<file path="src/rtl/sram_mem_controller.sv">
// Sequences a 16-bit external SRAM for the MEM stage: each 32-bit load/store
// becomes two half-word accesses (low half first) while ready holds the pipeline.
module sram_mem_controller #(
  parameter int SRAM_AW     = 18,
  parameter int BASE_ADDR   = 1024,
  parameter int HALF_CYCLES = 2
) (
  input  logic               clk,
  input  logic               rst,
  input  logic               rd_en,
  input  logic               wr_en,
  input  logic [31:0]        address,
  input  logic [31:0]        write_data,
  output logic [31:0]        read_data,
  output logic               ready,
  output logic [SRAM_AW-1:0] sram_addr,
  output logic [15:0]        sram_dq_out,
  output logic               sram_dq_oe,
  input  logic [15:0]        sram_dq_in,
  output logic               sram_we_n,
  output logic               sram_oe_n,
  output logic               sram_ce_n,
  output logic               sram_ub_n,
  output logic               sram_lb_n
);

  localparam int WORD_W = SRAM_AW - 1;
  localparam int CNT_W  = (HALF_CYCLES > 1) ? $clog2(HALF_CYCLES) : 1;
  localparam logic [CNT_W-1:0] CNT_LAST = CNT_W'(HALF_CYCLES - 1);

  typedef enum logic [1:0] {IDLE, LOW, HIGH, DONE} state_t;

  state_t             state;
  state_t             state_nxt;
  logic [CNT_W-1:0]   cnt;
  logic [WORD_W-1:0]  word_q;
  logic [31:0]        wdata_q;
  logic               op_wr_q;
  logic [31:0]        offset;
  logic               req;
  logic               cnt_last;
  logic               unused_offset_bits;

  assign req      = rd_en | wr_en;
  assign cnt_last = (cnt == CNT_LAST);
  assign offset   = address - 32'(BASE_ADDR);
  // Bits above the SRAM window are dropped so out-of-range addresses wrap.
  assign unused_offset_bits = ^{offset[31:WORD_W+2], offset[1:0]};

  always_ff @(posedge clk) begin
    if (rst) state <= IDLE;
    else     state <= state_nxt;
  end

  always_comb begin
    state_nxt = state;
    case (state)
      IDLE:    if (req) state_nxt = LOW;
      LOW:     if (cnt_last) state_nxt = HIGH;
      HIGH:    if (cnt_last) state_nxt = DONE;
      default: state_nxt = IDLE;
    endcase
  end

  always_ff @(posedge clk) begin
    if (rst) begin
      cnt       <= '0;
      word_q    <= '0;
      wdata_q   <= '0;
      op_wr_q   <= 1'b0;
      read_data <= '0;
    end else begin
      case (state)
        IDLE: begin
          cnt <= '0;
          if (req) begin
            word_q  <= offset[2 +: WORD_W];
            wdata_q <= write_data;
            op_wr_q <= wr_en;
          end
        end
        LOW: begin
          cnt <= cnt_last ? '0 : cnt + 1'b1;
          if (cnt_last && !op_wr_q) read_data[15:0] <= sram_dq_in;
        end
        HIGH: begin
          cnt <= cnt_last ? '0 : cnt + 1'b1;
          if (cnt_last && !op_wr_q) read_data[31:16] <= sram_dq_in;
        end
        default: cnt <= '0;
      endcase
    end
  end

  always_comb begin
    ready       = ((state == IDLE) && !req) || (state == DONE);
    sram_addr   = {word_q, (state == HIGH)};
    sram_we_n   = 1'b1;
    sram_oe_n   = 1'b1;
    sram_dq_oe  = 1'b0;
    sram_dq_out = 16'h0;
    if (state == LOW || state == HIGH) begin
      if (op_wr_q) begin
        sram_we_n   = 1'b0;
        sram_dq_oe  = 1'b1;
        sram_dq_out = (state == HIGH) ? wdata_q[31:16] : wdata_q[15:0];
      end else begin
        sram_oe_n   = 1'b0;
      end
    end
  end

  assign sram_ce_n = 1'b0;
  assign sram_ub_n = 1'b0;
  assign sram_lb_n = 1'b0;

endmodule

</file>
<file path="config.mk">
export PLATFORM = ihp-sg13g2
export DESIGN_NAME = sram_mem_controller
export DESIGN_NICKNAME = d
export VERILOG_FILES = /design/src/rtl/sram_mem_controller.sv
export SDC_FILE = /design/constraint.sdc
export NUM_CORES = 1
export LEC_CHECK = 0
export BUFFER_PORTS_ARGS = -buffer_cell sg13g2_buf_2
export CAP_MARGIN = 0
export CORE_MARGIN = 20
export CORE_UTILIZATION = 46
export CTS_CLUSTER_DIAMETER = 150
export CTS_CLUSTER_SIZE = 6
export DETAILED_ROUTE_END_ITERATION = 8
export GPL_TIMING_DRIVEN = 0
export PLACE_DENSITY = 0.81
export SETUP_SLACK_MARGIN = 0.05
export SLEW_MARGIN = 20
export SYNTH_ARGS = -nofsm -noshare
export SYNTH_HDL_FRONTEND = slang
export SYNTH_SLANG_ARGS = --single-unit
</file>
<file path="constraint.sdc">
create_clock -name clk -period 1 [get_ports clk]
set_input_delay 0.05 -clock clk [delete_from_list [all_inputs] [get_ports clk]]
set_output_delay 0.05 -clock clk [all_outputs]
set_load 0.05 [all_outputs]
</file>
After elaboration in Yosys (flattened, before gate mapping)
Cells that the tools add are included.

Input bits: 84. Output and inout port bits: 73. Logic and storage cells: 42. Register bits: 85.

Add/subtract/negate cells: 2. Multiplexer cells: 12. Equality and inequality tests: 6. Bitwise gates (word level): 2. Reduce and logical (&&, ||, !) cells: 13.

Operators by type and width (count): 16-bit 2-to-1 mux (3); 19-bit by 11-bit subtractor with 19-bit output (second input constant) (1); 2-bit 2-to-1 mux (3); 2-bit one-hot mux with 3 select lines (1); 2-bit AND reduction (3); 1-bit 2-to-1 mux (5); 2-bit == test (second input constant) (2); 2-bit inequality test (second input constant) (2); 3-bit AND reduction (1); 3-bit OR reduction (1); 2-bit by 1-bit == test with 1-bit output (second input constant) (1); 1-bit logical AND (2); 1-bit logical NOT (2); 2-bit logical NOT (1); 1-bit logical OR (2); 2-bit by 1-bit inequality test with 1-bit output (second input constant) (1); 2-bit OR reduction (1); 1-bit adder (second input constant) (1); 1-bit NOT (1); 1-bit OR (1).

Logic depth before layout (Yosys ltp)
Gate-level depths: netlist of run 1.

Depth after elaboration: 4. Gate-level depth with buffers: 9.

Least setup slack after synthesis of run 1
No wires, ideal clock.

Path type: register -> output. From: register state[0]. To: output port sram_dq_out[10]. Setup slack: -0.225 ns. Arrival: 1.175 ns. Data required time: 0.950 ns. Path buffers: 2. Stages on the path, launching flop included: 7. Cell sequence: dfrbpq_1 nand2b_2 buf_8 inv_4 buf_1 nand2_1 a21oi_1.

Word-level cells in the longest chain between the ends: 4. Elaborated cells between the ends (all ways): 6.

RTL lines: start, declared (line 33) `state_t state;`; start signal, assigned (line 52) `else state <= state_nxt;`; 2-bit == test *; via sram_addr[0] (line 16) `output logic [SRAM_AW-1:0] sram_addr,`; 16-bit 2-to-1 mux (line 106) `sram_dq_out = (state == HIGH) ? wdata_q[31:16] : wdata_q[15:0];`; 16-bit 2-to-1 mux (line 103) `if (op_wr_q) begin`; 16-bit 2-to-1 mux * (line 102) `if (state == LOW || state == HIGH) begin`; end, declared (line 17) `output logic [15:0] sram_dq_out,`.

Mark *: on every way through the listed nets, which the timed path passes. The rest lies on a longest branch.

Final worst setup path of run 1
From: register state[1]. To: register word_q[8].

Word-level cells in the longest chain between the ends: 2.

RTL lines: 2-bit logical NOT (line 73) `case (state)`; 2-bit AND reduction (no line); end signal, assigned (line 77) `word_q <= offset[2 +: WORD_W];`; end, declared (line 36) `logic [WORD_W-1:0] word_q;`.

Every way passes these cells. A chain may end at the register's enable or synchronous reset.

==> flow_summary.toml, run 1 <==
[final_layout]
nets = 927
area_growth_syn_to_layout_pct = 89.79
diodes = 0
final_cell_mix = "buf_2 (133), nand2_2 (100), tiehi (85)"
multiInputGateArea_um2 = 3467
final_common_cell = "buf_2"
fillers = 311
stdcell_count = 856
final_util = 0.9180
drive_gt1_frac = 0.4907
ff_latch_area_um2 = 4168

[logic_synthesis]
synthDistinctLibCells = 31
yosys_register_bits = 85
synth_top_area_cell = "dfrbpq_1"
synth_compound_area_frac = 0.1427
synthSimpleGateAreaFrac = 0.2190
synth_area_leaders = "dfrbpq_1 (56%), nand2_1 (17%), a21oi_1 (11%), buf_8 (2.9%), a21oi_2 (2.0%)"
avgSynthCellArea_um2 = 16.44
synth_top_area_frac = 0.5617
muxShareOfSynthArea = 0
syn_inst = 451
synth-xor-area-share = 0.01371
synth_seq_area_share = 0.5617
yosys_warnings = 1
synthesis.area_um2 = 7414
synth_comb_area_leader = "simple AND/OR/NAND/NOR gates"

[routing]
routedWlPerCell_um = 39.86
metal3WireLength_mm = 11.47
via_count = 5459
first_iter_violations = 625
drtAntennaViolNets = 0
wl_metal2_mm = 17.51
vias_per_cell = 6.377
dr.pass1.iters = 5
detail_route.wirelength_mm = 34.12
wl_metal4_mm = 5.093
drc = 0

[status]
failed_checks = "fanout limit, setup timing"
status = "complete, but fails checks"

[sta]
fmax_mhz = 689.7
hold_violations = 0
fin_skew_ps = 3.593
timing.final.crit_share = 1.450
min_period_ps = 1450
worst_slew_pin_slew_ps = 340.2
relSlewSlack = 0.8643
setup_violations = 106
setup_slack_ps = -449.9
drv_fanout = 1
fin_hold_ws_ps = 118.2
rsz0062_at_grt = "true"
final_max_slew_viol_count = 0

[worst_setup_path]
crit_slowest_cell = "dfrbpq_2"
cp-end-kind = "register"
reg2reg_slack_ps = -450
arrival_ps = 1660
criticalPathCategory = "register to register"
startpoint_type = "register"
cpPeakStageDelay_ps = 190
critPathMaxFanout = 8
cp.required_ps = 1210
cp_cell_sequence = "buf_8 -> buf_2 -> buf_8 -> buf_8 -> nor2_2 -> buf_1 -> nor2b_2 -> buf_8 -> buf_16 -> buf_16 -> buf_16 -> nand2b_1 -> a21oi_1"
cpMostUsedCell = "buf_8"

[grt]
antenna_found_initial = 0
track_usage = 0.1219
grt_pass1_vias = 4708
grt_max_degree = 17
grt_overflow_total = 0
grt_pass1_wl_mm = 37.81

[cts]
cts_tree = "built"
cts_buffer_depth = 2
cts-root-buf = "buf_4"
cts_buffers = 17
clk_pin_slew_ps = 40
cts_htree_levels = 4
clock_sinks = 85
clk_latency_ps = 340

[power_and_ir_drop]
switching_share = 0.2347
p_leak_nw = 279.4
pwr-share-seq = 0.527
p_switching_mw = 2.205
power_mw = 9.392
p_int_mw = 7.187
p_comb_frac = 0.223
clkPwrFrac = 0.250
ir_drop_uv = 9989
power_density_nw_per_um2 = 667.5

[min_path]
worstHoldPathType = "input pin to register"

[floorplanning]
io_pins = 157
core_area_um2 = 15330
die_w_um = 167.0
chipHeight_um = 167.0
tapCellCount = 0
start_util = 0.4837
row_count = 32
dieArea_um2 = 27870

[place]
gp_congestion = 0.5219
hpwlAfterDp_mm = 15.14
preCtsSetupSlack_ps = -640.4
dp.cells = 703
port_buffers = 137

[job]
maxCapViolCount = 0
==> Yosys cell counts <==
cell and number:
nand2_2 11, inv_1 4, nand2b_2 1, a21o_1 1, nor2_2 1, tiehi 1, xnor2_1 5, nor2b_1 2
o21ai_1 11, inv_4 1, nand2b_1 3, nor2_1 3, dfrbpq_1 85, or4_1 1, nor4_1 3, buf_8 9
buf_1 19, tielo 1, nand2_1 172, a21oi_1 87, buf_2 6, a21oi_2 10, buf_4 1, nor3_2 2
or3_1 1, and3_1 1, xor2_1 2, and2_1 2, nand3b_1 1, nor3_1 3, a22oi_1 1
==> kinds of logic (layout without fill, tap and decap cells) <==
logic type / Yosys count / count (layout)
flops: 85 / 85
other cells: 2 / 88
simple gates: 207 / 207
buf+inv: 40 / 359
compound gates: 110 / 110
xor+xnor: 7 / 7
==> layer usage <==
layer   track usage  share of wire  up-vias
Metal1            -              -     2250
Metal2       0.3597           0.51     2688
Metal3       0.1485           0.34      512
Metal4     0.006255           0.15        9
Metal5            0         0.0013        -
==> per-stage QoR <==
| stage | instance area, um^2 | setup TNS [ps] |
|---|---|---|
| after floorplan | 8107 | 0 |
| after global placement | 9350 | -1700 |
| after detailed placement | 9560 | -30050 |
| after CTS | 12940 | -23320 |
| after global routing | 14070 | -39260 |
| final | 14070 | -33860 |
==> critical path: cells and delay by family (launching register included) <==
kind            cells  cell delay [ps]
compound gates      1               80
simple gates        3              290
flops               1              190
buf+inv             9              750
==> path summary, 6_finish.rpt <==
check             cells after the start            to          from
setup / recovery                     13     word_q[8]      state[1]
hold / removal                        3     word_q[5]           rst
setup reg to reg                     13     word_q[8]      state[1]
hold reg to reg                       2  read_data[7]  read_data[7]
==> sequential cells by signal, indices dropped and copies added, names as in the netlist <==
name and count:
word_q 17, state 2, cnt 1, read_data 32, op_wr_q 1, wdata_q 32
==> area by class of cell <==
| cell class | count | area share |
|---|---|---|
| Inverter | 5 | 0.002966 |
| Buffer | 34 | 0.05545 |
| Timing Repair Buffer | 288 | 0.3194 |
| Tie cell | 88 | 0.04539 |
| Multi-Input combinational cell | 324 | 0.2464 |
| Clock inverter | 11 | 0.004255 |
| Sequential cell | 85 | 0.2962 |
| Clock buffer | 21 | 0.02992 |
==> power groups by stage <==
| stage | Combinational, mW | Sequential (mW) | Clock [mW] |
|---|---|---|---|
| 2_1_floorplan | 0.472 | 5.08 | 0 |
| 4_1_cts | 1.60 | 4.91 | 2.24 |
| 3_5_place_dp | 0.960 | 4.96 | 0 |
| 5_1_grt | 2.16 | 4.96 | 2.47 |
| 6_report | 2.09 | 4.95 | 2.35 |
| 3_3_place_gp | 0.894 | 4.95 | 0 |
==> repair_timing <==
item,4_1_cts,5_1_grt
hold buffers,68,0
setup buffers,39,24
resized for setup,207,153
gates cloned,0,0
endpoints found under the hold margin,82,0
endpoints found under the setup margin,96,106
pin swaps,30,32
(Power assumes the default switching activity.)
==> run 2, diff against run 1 <==
==> constraint.sdc (replaced) <==
create_clock -name clk -period 1 [get_ports clk]
set_input_delay 0.05 -clock clk [delete_from_list [all_inputs] [get_ports clk]]
set_output_delay 0.05 -clock clk [all_outputs]
set_load 0.02 [all_outputs]
==> run 2 against run 1 <==
The flow still finishes with violations (fanout limit, setup timing). Largest cell class unchanged. Total power shrank 1.2%. Sequential power about the same. Setup slack worse by 1.2 ps. First-iteration DRC count rose by 7.5%. Final cell count is 0.93% higher. Core utilization is 1.0 points lower. Register-to-register slack better by 60 ps. Critical endpoint is now sram_dq_out[6].
==> flow_summary.toml, run 2 (synthesized netlist as in run 1, its figures left out) <==
[place]
hpwlAfterDp_mm = 15.34
gp_congestion = 0.5483
preCtsSetupSlack_ps = -643.3
dp.cells = 703
port_buffers = 137

[routing]
drtAntennaViolNets = 0
detail_route.wirelength_mm = 34.98
via_count = 5660
routedWlPerCell_um = 40.49
dr.pass1.iters = 4
vias_per_cell = 6.551
wl_metal2_mm = 17.25
first_iter_violations = 672
drc = 0
wl_metal4_mm = 5.724
metal3WireLength_mm = 11.97

[floorplanning]
start_util = 0.4837
core_area_um2 = 15330
chipHeight_um = 167.0
dieArea_um2 = 27870
row_count = 32
tapCellCount = 0
io_pins = 157
die_w_um = 167.0

[final_layout]
final_common_cell = "buf_2"
drive_gt1_frac = 0.4757
area_growth_syn_to_layout_pct = 87.69
reg_top3 = "read_data x32, wdata_q x32, word_q x17"
nets = 935
fillers = 309
final_cell_mix = "buf_2 (132), nand2_2 (97), nand2_1 (86)"
stdcell_count = 864
diodes = 0

[sta]
worst_slew_pin_slew_ps = 321.1
hold_violations = 0
setup_slack_ps = -451.1
setup_violations = 103
timing.final.crit_share = 1.451
fmax_mhz = 689.1
min_period_ps = 1451
rsz0062_at_grt = "true"
fin_skew_ps = 8.630
drv_fanout = 1
relSlewSlack = 0.8719
final_max_slew_viol_count = 0

[worst_setup_path]
startpoint_type = "register"
criticalPathCategory = "register to primary output"
critPathMaxFanout = 8
cp-end-kind = "primary output"
arrival_ps = 1400
cp.required_ps = 950

[min_path]
worstHoldPathType = "input pin to register"

[cts]
clk_latency_ps = 350
cts_htree_levels = 4
cts_buffer_depth = 2
cts-root-buf = "buf_4"
clock_sinks = 85
cts_buffers = 17
cts_tree = "built"
clk_pin_slew_ps = 40

[grt]
grt_pass1_wl_mm = 41.88
antenna_found_initial = 0
grt_max_degree = 17
track_usage = 0.1364
grt_overflow_total = 0
grt_pass1_vias = 5055

[power_and_ir_drop]
p_leak_nw = 284.3
power_density_nw_per_um2 = 667.0
ir_drop_uv = 20910

[job]
maxCapViolCount = 0

[status]
status = "complete, but fails checks"
failed_checks = "fanout limit, setup timing"
[run 2: cell count changes in the layout (fill, tap and decap cells not counted), sizes merged]
cell | previous run | this run
buf | 275 | 284
dlygate4sd3 | 68 | 67
[run 2: worst max-delay path, stage by stage, from the launching register on]
cell,delay [ps]
dfrbpq_2,200
buf_8,80
nand2b_2,50
buf_8,90
buf_16,80
inv_8,30
buf_16,70
buf_16,70
buf_16,70
nand2_2,80
a21oi_2,130
buf_8,110
[run 2: metrics by stage]
stage | hold slack (ps) | instance area, um^2 | TNS [ps] | util | power [mW]
floorplan | 149.2 | 8040 | 0 | - | 5.418
global placement | 221.4 | 9282 | -1606 | 0.6056 | 5.709
detailed placement | 227.2 | 9493 | -28570 | 0.6193 | 5.786
CTS | 7.723 | 13190 | -9856 | 0.8607 | 8.721
global route | 10.43 | 13910 | -31860 | 0.9078 | 9.423
finish | 14.70 | 13910 | -26700 | 0.9078 | 9.281
[run 2: area by class of cell]
type / instances / area (um^2) / area share
timing repair buffer: 298 / 4454 / 0.3201
sequential: 85 / 4168 / 0.2995
multi-input combinational: 324 / 3485 / 0.2505
tie: 88 / 638.7 / 0.04590
buffer: 32 / 635.0 / 0.04564
clock buffer: 21 / 420.9 / 0.03025
clock inverter: 11 / 59.88 / 0.004303
inverter: 5 / 52.62 / 0.003781
[run 2: report_power, final]
part	internal, mW	switching, mW
clock network	1.29	1.16
logic	0.975	0.910
registers	4.84	0.106
[run 2: what timing repair did]
item	in CTS	in global routing
pin swaps	71	30
setup endpoints to repair	95	104
setup buffers	58	13
resized for setup	232	97
endpoints found under the hold margin	81	0
hold buffers	67	0
[run 2: path summary, 6_finish.rpt]
kind                start  cells past startpoint  slack (ps)        endpoint
max              state[1]                     11        -450  sram_dq_out[6]
min           address[15]                      4          10      word_q[13]
max reg2reg      state[0]                     13        -390         op_wr_q
min reg2reg  read_data[4]                      2         310    read_data[4]
[run 2: metal layers]
metal | track usage | vias up | part of all wire
Metal1 | - | 2268 | -
Metal3 | 0.1638 | 618 | 0.34
Metal4 | 0.02229 | 19 | 0.16
Metal5 | 0 | - | 0.00089
Metal2 | 0.3905 | 2755 | 0.49
==> run 3, diff against run 2 <==
Settings changed: REMOVE_ABC_BUFFERS set to 1.
==> run 3 against run 2 <==
The run still ends with fanout limit, setup timing unresolved. Final area decreased by 5.8%. Worst hold slack better by 27 ps. Combinational power fell by 19%. Final cell count decreased by 4.4%. Clock skew down 4.4 ps. Total power shrank 6.4%. Non-clock buffer count is 34 lower. Setup slack improved by 160 ps. Critical path depth fell by 2. Die area unchanged. Maximum frequency is 12% higher. Sequential share of layout area up 1.8 points.
==> flow_summary.toml, run 3 (synthesized netlist as in run 1, its figures left out) <==
[status]
status = "complete, but fails checks"
failed_checks = "fanout limit, setup timing"

[place]
hpwlAfterDp_mm = 14.46
gp_congestion = 0.5540
preCtsSetupSlack_ps = -997.8
port_buffers = 138
dp.cells = 686

[grt]
grt_max_degree = 17
grt_pass1_wl_mm = 34.55
metal2_usage = 0.3163
grt_overflow_total = 0
use_metal3 = 0.1407
track_usage = 0.1098
antenna_found_initial = 0
busiest_layer = "Metal2"
grt_pass1_vias = 4486
metal4_usage = 0.004170

[final_layout]
nets = 901
stdcell_count = 826
final_cell_mix = "buf_2 (124), nand2_2 (94), nand2_1 (89)"
final_common_cell = "buf_2"
drive_gt1_frac = 0.4383
reg_top3 = "read_data x32, wdata_q x32, word_q x17"
diodes = 0
fillers = 428
area_growth_syn_to_layout_pct = 76.85

[sta]
fmax_mhz = 774.8
hold_violations = 0
fin_hold_ws_ps = 42.07
relSlewSlack = 0.8960
fin_skew_ps = 4.197
rsz0062_at_grt = "true"
setup_slack_ps = -290.7
worst_slew_pin_slew_ps = 260.8
timing.final.crit_share = 1.291
min_period_ps = 1291
drv_fanout = 1
final_max_slew_viol_count = 0
setup_violations = 100

[worst_setup_path]
startpoint_type = "register"
arrival_ps = 1240
criticalPathCategory = "register to primary output"
cp-end-kind = "primary output"
critPathMaxFanout = 8
cp.required_ps = 950

[floorplanning]
tapCellCount = 0
start_util = 0.4837
chipHeight_um = 167.0
io_pins = 157
row_count = 32
core_area_um2 = 15330
dieArea_um2 = 27870
die_w_um = 167.0

[power_and_ir_drop]
power_density_nw_per_um2 = 662.4
power_mw = 8.684
p_leak_nw = 301.6
ir_drop_uv = 11740

[routing]
wl_metal2_mm = 14.39
drc = 0
dr.pass1.iters = 4
detail_route.wirelength_mm = 24.65
vias_per_cell = 5.586
drtAntennaViolNets = 0
via_count = 4614
metal3WireLength_mm = 8.825
wl_metal4_mm = 1.421
first_iter_violations = 295
routedWlPerCell_um = 29.84

[cts]
clk_latency_ps = 330
cts_buffer_depth = 2
cts_buffers = 17
clock_sinks = 85
cts_tree = "built"
clk_pin_slew_ps = 40
cts_htree_levels = 4
cts-root-buf = "buf_4"

[min_path]
worstHoldPathType = "input pin to register"

[job]
maxCapViolCount = 0
run 3: cell types whose count changed in the layout (fill, tap and decap cells not counted), sizes merged:
cell / previous run / this run
dlygate4sd3: 67 / 68
buf: 284 / 245
run 3: cell type report:
type                            count  area [um^2]  share of cell area
Multi-Input combinational cell    324         3322              0.2534
Tie cell                           88        638.7             0.04871
Clock buffer                       17        391.9             0.02989
Timing Repair Buffer              296         4478              0.3415
Clock inverter                     11        59.88            0.004567
Inverter                            5        52.62            0.004013
Sequential cell                    85         4168              0.3179
run 3: final timing paths:
kind | start | to | slack, ps | cells past startpoint
setup / recovery | state[1] | sram_dq_out[12] | -290 | 9
hold / removal | rst | read_data[2] | 40 | 3
setup reg to reg | state[1] | read_data[18] | -210 | 11
hold reg to reg | read_data[23] | read_data[23] | 300 | 2
run 3: routing by layer:
layer,vias up,share of wire
Metal3,198,0.36
Metal2,2217,0.58
Metal1,2197,-
Metal4,2,0.058
Metal5,-,0.00012
run 3: stage by stage:
| step | setup TNS, ps | instance area [um^2] | util |
|---|---|---|---|
| 3_3_place_gp | -93170 | 8871 | 0.5787 |
| 4_1_cts | -10600 | 12620 | 0.8234 |
| 2_1_floorplan | -44550 | 7619 | - |
| 3_5_place_dp | -36050 | 9204 | 0.6005 |
| 5_1_grt | -22200 | 13110 | 0.8554 |
| 6_report | -14970 | 13110 | 0.8554 |
run 3: critical path, stage by stage, from the launching register on:
cell and delay, ps:
dfrbpq_2 220, buf_8 80, nand2b_2 60, buf_8 100
inv_8 30, buf_16 70, buf_16 80, nand2_2 60
a21oi_2 100, buf_8 110
run 3: where the power goes:
group          internal (mW)  switching, mW
clock                   1.24          0.966
combinational          0.834          0.706
sequential              4.84         0.0939
total                   6.92           1.77
run 3: what timing repair did:
action,CTS,global route
pin swaps,68,18
hold endpoints to repair,82,0
gates resized for setup,240,42
endpoints found under the setup margin,102,104
hold buffers,68,0
setup buffers,31,18
